`src/rtl/regfile_pkg.sv`:
```
// Shared constants and types for the register file with busy-bit scoreboard.
package regfile_pkg;

  localparam int RF_N     = 8;
  localparam int RF_DEPTH = 32;
  localparam int RF_NRD   = 2;
  localparam int RF_AW    = $clog2(RF_DEPTH);

  // Register address for the default-depth configuration.
  typedef logic [RF_AW-1:0] rf_addr_t;

endpackage

```
`src/rtl/regfile_sb_scoreboard.sv`:
```
// Busy-bit scoreboard: one busy bit per register, a population counter of
// the busy bits and a sticky WAW-issue error flag. R0 and out-of-range
// addresses are never busy and are never marked.
module reg_scoreboard
  import regfile_pkg::*;
#(
  parameter int DEPTH = RF_DEPTH,
  parameter int NRD   = RF_NRD,
  parameter int AW    = $clog2(DEPTH)
) (
  input  logic                   clk,
  input  logic                   n_reset,
  input  logic                   w,
  input  logic [AW-1:0]          Rd,
  input  logic                   mark,
  input  logic [AW-1:0]          Rm,
  input  logic [NRD-1:0][AW-1:0] lk_addr,
  output logic [NRD-1:0]         lk_busy,
  output logic [AW:0]            busy_cnt,
  output logic                   err
);

  localparam logic [AW:0] DEPTH_W = (AW+1)'(DEPTH);

  // True for a real, writable register: not R0 and below DEPTH.
  function automatic logic addr_ok(input logic [AW-1:0] a);
    return (a != '0) && ({1'b0, a} < DEPTH_W);
  endfunction

  logic [DEPTH-1:0] busy_q, busy_d;
  logic [AW:0]      busy_cnt_q, busy_cnt_d;
  logic             err_q, err_d;
  logic             wr_ok, mk_ok, inc, dec;

  // Next busy vector, counter and error flag; a mark wins over a clearing write.
  always_comb begin
    busy_d     = busy_q;
    busy_cnt_d = busy_cnt_q;
    err_d      = err_q;
    wr_ok      = w && addr_ok(Rd);
    mk_ok      = mark && addr_ok(Rm);
    inc        = mk_ok && !busy_q[Rm];
    dec        = wr_ok && busy_q[Rd] && !(mk_ok && (Rm == Rd));
    if (wr_ok) busy_d[Rd] = 1'b0;
    if (mk_ok) busy_d[Rm] = 1'b1;
    if (mk_ok && busy_q[Rm]) err_d = 1'b1;
    busy_cnt_d = busy_cnt_q + (AW+1)'(inc) - (AW+1)'(dec);
  end

  // Scoreboard state; reset discards every pending operation.
  always_ff @(posedge clk or negedge n_reset) begin
    if (!n_reset) begin
      busy_q     <= '0;
      busy_cnt_q <= '0;
      err_q      <= 1'b0;
    end else begin
      busy_q     <= busy_d;
      busy_cnt_q <= busy_cnt_d;
      err_q      <= err_d;
    end
  end

  // Registered busy state seen by each lookup port.
  always_comb begin
    lk_busy = '0;
    for (int i = 0; i < NRD; i++) begin
      lk_busy[i] = addr_ok(lk_addr[i]) && busy_q[lk_addr[i]];
    end
  end

  assign busy_cnt = busy_cnt_q;
  assign err      = err_q;

endmodule

```
`src/rtl/regfile_sb.sv`:
```
// General-purpose register file: one write port, NRD combinational read
// ports with optional write-to-read bypass, and a busy-bit scoreboard used
// by decode for operand hazard detection. R0 always reads zero.
module regfile_sb
  import regfile_pkg::*;
#(
  parameter int N      = RF_N,
  parameter int DEPTH  = RF_DEPTH,
  parameter int NRD    = RF_NRD,
  parameter int BYPASS = 1,
  parameter int AW     = $clog2(DEPTH)
) (
  input  logic                   clk,
  input  logic                   n_reset,
  input  logic                   w,
  input  logic [AW-1:0]          Rd,
  input  logic [N-1:0]           w_data,
  output logic [N-1:0]           Rd_data,
  input  logic [NRD-1:0][AW-1:0] Rs,
  output logic [NRD-1:0][N-1:0]  Rs_data,
  input  logic                   mark,
  input  logic [AW-1:0]          Rm,
  output logic [NRD-1:0]         rs_busy,
  output logic                   hazard,
  output logic [AW:0]            busy_cnt,
  output logic                   err
);

  localparam logic [AW:0] DEPTH_W = (AW+1)'(DEPTH);

  // True for a real, writable register: not R0 and below DEPTH.
  function automatic logic addr_ok(input logic [AW-1:0] a);
    return (a != '0) && ({1'b0, a} < DEPTH_W);
  endfunction

  logic [N-1:0]   gpr_q [DEPTH];
  logic [N-1:0]   gpr_d [DEPTH];
  logic           wr_ok;
  logic [NRD-1:0] lk_busy;
  logic [NRD-1:0] byp;

  assign wr_ok = w && addr_ok(Rd);

  // Next data array: a single write per cycle, R0 and out-of-range ignored.
  always_comb begin
    gpr_d = gpr_q;
    if (wr_ok) gpr_d[Rd] = w_data;
  end

  // Data array storage.
  always_ff @(posedge clk or negedge n_reset) begin
    if (!n_reset) begin
      for (int i = 0; i < DEPTH; i++) gpr_q[i] <= '0;
    end else begin
      gpr_q <= gpr_d;
    end
  end

  reg_scoreboard #(
    .DEPTH (DEPTH),
    .NRD   (NRD),
    .AW    (AW)
  ) u_sb (
    .clk      (clk),
    .n_reset  (n_reset),
    .w        (w),
    .Rd       (Rd),
    .mark     (mark),
    .Rm       (Rm),
    .lk_addr  (Rs),
    .lk_busy  (lk_busy),
    .busy_cnt (busy_cnt),
    .err      (err)
  );

  // Read ports; a bypassed port sees the incoming data and a result no
  // longer pending. Rd_data never bypasses.
  always_comb begin
    byp     = '0;
    rs_busy = '0;
    Rs_data = '0;
    Rd_data = addr_ok(Rd) ? gpr_q[Rd] : '0;
    for (int i = 0; i < NRD; i++) begin
      byp[i]     = (BYPASS != 0) && wr_ok && (Rs[i] == Rd);
      Rs_data[i] = byp[i] ? w_data : (addr_ok(Rs[i]) ? gpr_q[Rs[i]] : '0);
      rs_busy[i] = lk_busy[i] && !byp[i];
    end
  end

  assign hazard = |rs_busy;

endmodule
```
`config.mk`:
```
export PLATFORM = asap7
export DESIGN_NAME = regfile_sb
export DESIGN_NICKNAME = d
export VERILOG_FILES = /design/src/rtl/regfile_pkg.sv /design/src/rtl/regfile_sb_scoreboard.sv /design/src/rtl/regfile_sb.sv
export SDC_FILE = /design/constraint.sdc
export NUM_CORES = 1
export LEC_CHECK = 0
export BUFFER_PORTS_ARGS = -buffer_cell BUFx3_ASAP7_75t_R
export CAP_MARGIN = 20
export CELL_PAD_IN_SITES_DETAIL_PLACEMENT = 1
export CELL_PAD_IN_SITES_GLOBAL_PLACEMENT = 1
export CORE_ASPECT_RATIO = 1.25
export CORE_MARGIN = 2.5
export CORE_UTILIZATION = 40
export CORNER = BC
export CTS_CLUSTER_SIZE = 20
export DETAILED_ROUTE_END_ITERATION = 7
export PLACE_DENSITY_LB_ADDON = 0.1
export SLEW_MARGIN = 20
export SYNTH_ARGS = -nofsm -noshare
export SYNTH_HDL_FRONTEND = slang
export SYNTH_HIERARCHICAL = 1
export SYNTH_MINIMUM_KEEP_SIZE = 0
export SYNTH_SLANG_ARGS = --single-unit
```
`constraint.sdc`:
```
# times in ps, capacitances in fF
create_clock -name clk -period 670 [get_ports clk]
set_clock_uncertainty 20 [all_clocks]
set_input_delay 134 -clock clk [delete_from_list [all_inputs] [get_ports clk]]
set_output_delay 134 -clock clk [all_outputs]
set_load 2 [all_outputs]
```
# ---- Yosys cells after proc, flatten, opt, wreduce, memory -nomap -nowiden
# Cells that the tools add are included.
dict set report word_totals {
  ff_bits 295
  out_inout_bits 34
}
dict set report op_classes {
  addsub 2
  order_cmp 10
  eq_ne 3
  muxes 31
  bitwise_logic 6
  n_reduce_logical 25
}
# op n
set ops {}
lappend ops {{256-bit bitwise mux} 1}
lappend ops {{8-bit binary-select mux with 5-bit select} 3}
lappend ops {{8-bit two-way mux} 12}
lappend ops {{32-bit two-way mux} 2}
lappend ops {{8-bit demux with 5-bit select} 1}
lappend ops {{32-bit bitwise AND} 1}
lappend ops {{32-bit inverter} 1}
lappend ops {{32-bit bitwise OR} 1}
lappend ops {{5-bit by 6-bit less-than comparator with 1-bit output (second input constant)} 4}
lappend ops {{1-bit binary-select mux with 5-bit select} 4}
lappend ops {{5-bit nonzero test} 4}
lappend ops {{6-bit >= comparator (second input constant)} 3}
lappend ops {{5-bit inverter with 6-bit output} 3}
lappend ops {{1-bit logical AND} 16}
lappend ops {{5-bit == test} 3}
lappend ops {{1-bit demux with 5-bit select} 2}
lappend ops {{5-bit by 1-bit >= comparator with 1-bit output (second input constant)} 2}
lappend ops {{6-bit by 1-bit adder with 6-bit output} 1}
lappend ops {{6-bit by 1-bit less-than comparator with 1-bit output (second input constant)} 1}
lappend ops {{1-bit two-way mux} 6}
lappend ops {{6-bit by 1-bit subtractor with 6-bit output} 1}
lappend ops {{1-bit logical NOT} 4}
lappend ops {{2-bit OR reduction} 1}

# ---- Longest topological paths before layout
dict set report logic_depth {
  word_depth 9
  depth_mapped 14
  depth_no_buf 12
}

# ---- Cells and area by module
# Netlist, hierarchy kept.
# mod n_inst cells_each area_per_inst_um2 seq_area_each_um2
set by_module_without_submodules {}
lappend by_module_without_submodules {regfile_sb 1 2246 274.964 94.012}
lappend by_module_without_submodules {reg_scoreboard 1 460 53.348 14.405}

# ---- Worst setup path after synthesis
# No wires, ideal clock.
dict set report synth_path {
  path_type {in2out}
  from {input Rs[5] in the netlist's numbering}
  to {output hazard}
  t_arrival_ps 318.5
  required_time_ps 516.0
  slack_ps 197.5
  path_stages 10
  path_cell_list {BUFx2 > BUFx2 > OA211x2 > OR3x1 > OA211x2 > OR3x1 > AND2x2 > INVx1 > NOR2x1 > OR2x2}
}
dict set report synth_between {
  elab_chain_len 5
}
# item line_no
set synth_rtl {}
lappend synth_rtl {{from (decl)} regfile_sb.sv:19} ;# input logic [NRD-1:0][AW-1:0] Rs,
lappend synth_rtl {{1-bit binary-select mux with 5-bit select} regfile_sb_scoreboard.sv:67} ;# lk_busy[i] = addr_ok(lk_addr[i]) && busy_q[lk_addr[i]];
lappend synth_rtl {{1-bit two-way mux (implied by the code)} regfile_sb_scoreboard.sv:67}
lappend synth_rtl {{1-bit logical AND *} regfile_sb_scoreboard.sv:67}
lappend synth_rtl {{net lk_busy[1]} regfile_sb.sv:39} ;# logic [NRD-1:0] lk_busy;
lappend synth_rtl {{1-bit logical AND *} regfile_sb.sv:86} ;# rs_busy[i] = lk_busy[i] && !byp[i];
lappend synth_rtl {{net rs_busy[1]} regfile_sb.sv:23} ;# output logic [NRD-1:0] rs_busy,
lappend synth_rtl {{2-bit OR reduction *} regfile_sb.sv:90} ;# assign hazard = |rs_busy;
lappend synth_rtl {{to (decl)} regfile_sb.sv:24} ;# output logic hazard,
# Mark *: on every way through the listed nets, which the timed path passes. The rest lies on a longest branch. The select of a mux whose other input is x is not followed.

==> results.rst <==
.. list-table::
   :header-rows: 1

   * - Metric
     - Value
   * - Run status
     - finished, final reports clean
   * - Routed len/inst
     - 3.702 um
   * - TritonCTS clock tree
     - done
   * - Buffer type at the clock tree root
     - BUFx8_ASAP7_75t_R
   * - Remaining Overflow, GRT
     - 0
   * - Beginning of the worst hold path
     - u_sb/err$_DFFE_PN0P_
   * - Routability Congestion
     - 0.6135
   * - Slew Limit Fails
     - 0
   * - WP data arrival
     - 439 ps
   * - Core area
     - 806.9 um^2
   * - Setup crit start kind
     - primary input
   * - Count of cells resized by post-cts repair
     - 0
   * - Number of iterations in the first detailed-routing pass
     - 7
   * - Post-Syn Area per Cell
     - 0.1213 um^2
   * - First-iteration detailed-routing DRC count
     - 854
   * - Hold bufs inserted after CTS
     - 0
   * - Combined area of the multi-input logic cells
     - 188.2 um^2
   * - Worst setup path category
     - in -> out
   * - Highest-count cells in the layout ignoring fill and taps
     - NAND2x1_ASAP7_75t_R (428), OA211x2_ASAP7_75t_R (367), AO21x1_ASAP7_75t_R (351), DFFASRHQNx1_ASAP7_75t_R (286), TIEHIx1_ASAP7_75t_R (286)
   * - Post-synth ARST share
     - 100.0%
   * - # Max-Cap Violations
     - 0
   * - Maximum vdd ir drop
     - 0.002970 V
   * - Register clock-pin slew on the reported worst setup and hold paths
     - 13 ps
   * - Postcts setup bufs
     - 0
   * - Die Footprint
     - 1134 um^2
   * - Buffers plus inverters on the worst setup path
     - 3
   * - Post-synthesis instance total
     - 2,706
   * - Detailed Place HPWL
     - 8093 um
   * - Die Y
     - 37.03 um
   * - Remaining DRCs
     - 0
   * - Setup repair after global routing missed its margin
     - no
   * - Num rows
     - 117
   * - Max FO, Critical Path
     - 42
   * - Ordered cell list for the critical path
     - BUFx4 -> INVx2 -> OA211x2 -> OR3x1 -> OA211x2 -> OA21x2 -> AO221x1 -> BUFx3
   * - Slew Limit Headroom
     - 27.60%
   * - Via count
     - 27,806
   * - Effective utilization at floorplan
     - 40.69%
   * - Number of failing setup endpoints in the final timing report
     - 0
   * - Clock Path Buffers
     - 3
   * - Delay of the slowest critical-path stage
     - 63 ps
   * - Global-route wire length before repair
     - 16,260 um
   * - Clock buffer count from CTS
     - 19
   * - Slowest stage cell, crit path
     - INVx2_ASAP7_75t_R
   * - Number of distinct standard cells referenced by the synthesized netlist
     - 40
   * - Number of placed I/O pins
     - 66
   * - Number of buffers added on ports
     - 65
   * - Final critical-path required period
     - 593.4 ps
   * - Total of fill cells in the finished design
     - 5,324
   * - Deepest level of the CTS H-tree
     - 1
   * - Diode count
     - 0
   * - Number of global-route vias before repair
     - 23,804
   * - Synthesis-to-finish area growth
     - 5.392%
   * - Leakage Power
     - 189.3 nW
   * - Least-Margin Pin Slew
     - 231.7 ps
   * - Summed instance area of the synthesized netlist
     - 328.3 um^2
   * - Post-synthesis register bit count
     - 286
   * - Leading cell type in the layout, fill and taps excluded
     - NAND2x1_ASAP7_75t_R
   * - Endpoint of the worst-slack reg-to-reg timing path
     - u_sb/busy_cnt[4]$_DFF_PN0_
   * - HP Class
     - reg -> reg
   * - Detailed Route WL
     - 11,720 um
   * - Clock insertion delay at the later pin of the skew report
     - 70 ps
   * - Pin count of the biggest net entering global routing
     - 86
   * - Most frequent CP cell
     - OA211x2_ASAP7_75t_R
   * - FF+latch area
     - 108.4 um^2
   * - Count of nets left with antenna violations after detail routing
     - 0
   * - Final critical-path share of the clock period
     - 88.57%
   * - Worst hold path cell count
     - 1
   * - Cell class contributing the biggest share of worst-path delay
     - compound AO/OA/AOI/OAI gates
   * - Portion of synthesized cell area occupied by the leading cell type
     - 33.02%
   * - Leading cell types by total area after synthesis
     - DFFASRHQNx1_ASAP7_75t_R (33%), OA211x2_ASAP7_75t_R (13%), NAND2x1_ASAP7_75t_R (11%)
   * - Post-synth top area cell
     - DFFASRHQNx1_ASAP7_75t_R
   * - Total power of the final layout
     - 2.343 mW
   * - Total of warnings raised by yosys
     - 33
   * - Worst EP required
     - 516 ps
   * - Maximum operating frequency
     - 1685 MHz
   * - Die X
     - 30.62 um
   * - Destination of the worst hold path
     - u_sb/err$_DFFE_PN0P_
   * - Final #Nets
     - 2,897
   * - Sequential-to-total area share from yosys stat
     - 33.02%
   * - Clock sink count
     - 286
   * - Setup TNS Final
     - 0 ps
   * - Total global routing track utilization
     - 11.83%
   * - Fraction of layout instances using a drive strength above 1
     - 26.04%
   * - P per Cell Area
     - 6772 nW/um^2
   * - Launching point of the worst reg2reg path
     - u_sb/busy_q[27]$_DFF_PN0_
   * - Dominant register cell in the synthesized netlist
     - DFFASRHQNx1_ASAP7_75t_R
   * - Total count of hold-check failures in the final report
     - 0
   * - Element type at the critical path end
     - output port
   * - Vias/cell
     - 8.783
   * - Reg2reg setup slack
     - 323 ps
   * - Number of cell instances on the worst register-to-register path
     - 11
[worst register-to-register path, delay by kind of cell, from the launching register on]
kind / cells / stage delay, ps
DFF: 1 / 63
AOI/OAI and AO/OA: 4 / 83
adders and majority gates: 1 / 31
and+or+nand+nor: 4 / 90
xor gates and xnor gates: 2 / 45
[worst max path at each step]
stage / startpoint / to / depth (start not counted)
after CTS: Rs[0] / Rs_data[0] / 8
after detailed placement: Rs[0] / Rs_data[0] / 8
final: Rs[0] / Rs_data[0] / 8
after global placement: Rs[0] / Rs_data[0] / 8
after global routing: Rs[0] / Rs_data[0] / 8
after floorplan: Rs[5] / hazard / 10
[sequential cells by signal, indices dropped and copies added (netlist names)]
register,flops
gpr_q,248
u_sb/err,1
u_sb/busy_cnt,6
u_sb/busy_q,31
[Yosys cell counts (2+ instances only)]
cell type	number
AND2x2_ASAP7_75t_R	49
AND2x4_ASAP7_75t_R	2
AND3x1_ASAP7_75t_R	207
AND4x1_ASAP7_75t_R	16
AO21x1_ASAP7_75t_R	351
AO221x1_ASAP7_75t_R	16
AO222x2_ASAP7_75t_R	2
AO22x1_ASAP7_75t_R	5
AO32x1_ASAP7_75t_R	14
AOI211x1_ASAP7_75t_R	2
AOI21x1_ASAP7_75t_R	11
AOI221x1_ASAP7_75t_R	2
AOI22x1_ASAP7_75t_R	5
BUFx2_ASAP7_75t_R	179
BUFx3_ASAP7_75t_R	50
BUFx4f_ASAP7_75t_R	11
BUFx6f_ASAP7_75t_R	13
DFFASRHQNx1_ASAP7_75t_R	286
INVx1_ASAP7_75t_R	237
INVx2_ASAP7_75t_R	6
NAND2x1_ASAP7_75t_R	428
NOR2x1_ASAP7_75t_R	123
NOR3x1_ASAP7_75t_R	2
OA211x2_ASAP7_75t_R	367
OA21x2_ASAP7_75t_R	137
OA33x2_ASAP7_75t_R	9
OAI21x1_ASAP7_75t_R	22
OAI22x1_ASAP7_75t_R	3
OR2x2_ASAP7_75t_R	15
OR3x1_ASAP7_75t_R	59
OR4x1_ASAP7_75t_R	41
OR5x1_ASAP7_75t_R	7
TIEHIx1_ASAP7_75t_R	2
XNOR2x2_ASAP7_75t_R	12
XOR2x2_ASAP7_75t_R	10
[where the power goes]
part | switching (mW) | internal (mW) | total [mW] | leakage (nW)
clock network | 0.248 | 0.281 | 0.529 | 6.82
registers | 0.190 | 0.741 | 0.930 | 33.2
logic | 0.440 | 0.444 | 0.884 | 149
total | 0.878 | 1.47 | 2.34 | 189
[logic make-up after synthesis]
logic type,share of synthesized area (%)
fa+ha+maj,0.06217
simple gates,25.81
flops,33.02
other cells,0.02665
compound gates,30.39
buf+inv,9.619
xor+xnor,1.075
[per-layer routing]
layer | vias up | share of wire [%] | global-route usage (%) | routed length (um)
M1 | 9487 | - | - | -
M2 | 16349 | 35 | 25.60 | 4083
M3 | 1812 | 53 | 26.85 | 6245
M4 | 158 | 9.3 | 2.290 | 1087
M5 | 0 | 2.6 | 2.081 | 303
M6 | 0 | 0 | 0 | 0
M7 | - | 0 | 0 | 0
[through the flow]
stage               instance area, um^2  instances  utilization [%]  hold slack, ps  setup slack [ps]
detailed placement                338.5       3135            41.95           18.32             96.65
global route                      346.0       3166            42.88           19.06             67.55
floorplan                         340.7       2990                -           15.90             197.5
CTS                               345.7       3165            42.84           18.72             96.72
finish                            346.0       3166            42.88           18.69             76.61
global placement                  338.5       3135            41.95           17.61             100.0
[area by class of cell]
cell class / instances / share of cell area (%)
multi-input cells: 1921 / 54.40
flip-flops and latches: 286 / 31.33
tie cells: 286 / 3.615
inverters: 243 / 3.097
repair buffers: 107 / 2.996
well taps: 293 / 2.469
clock buffers: 27 / 1.951
clock inverters: 3 / 0.1391
Power figures use the tool's default switching activity.
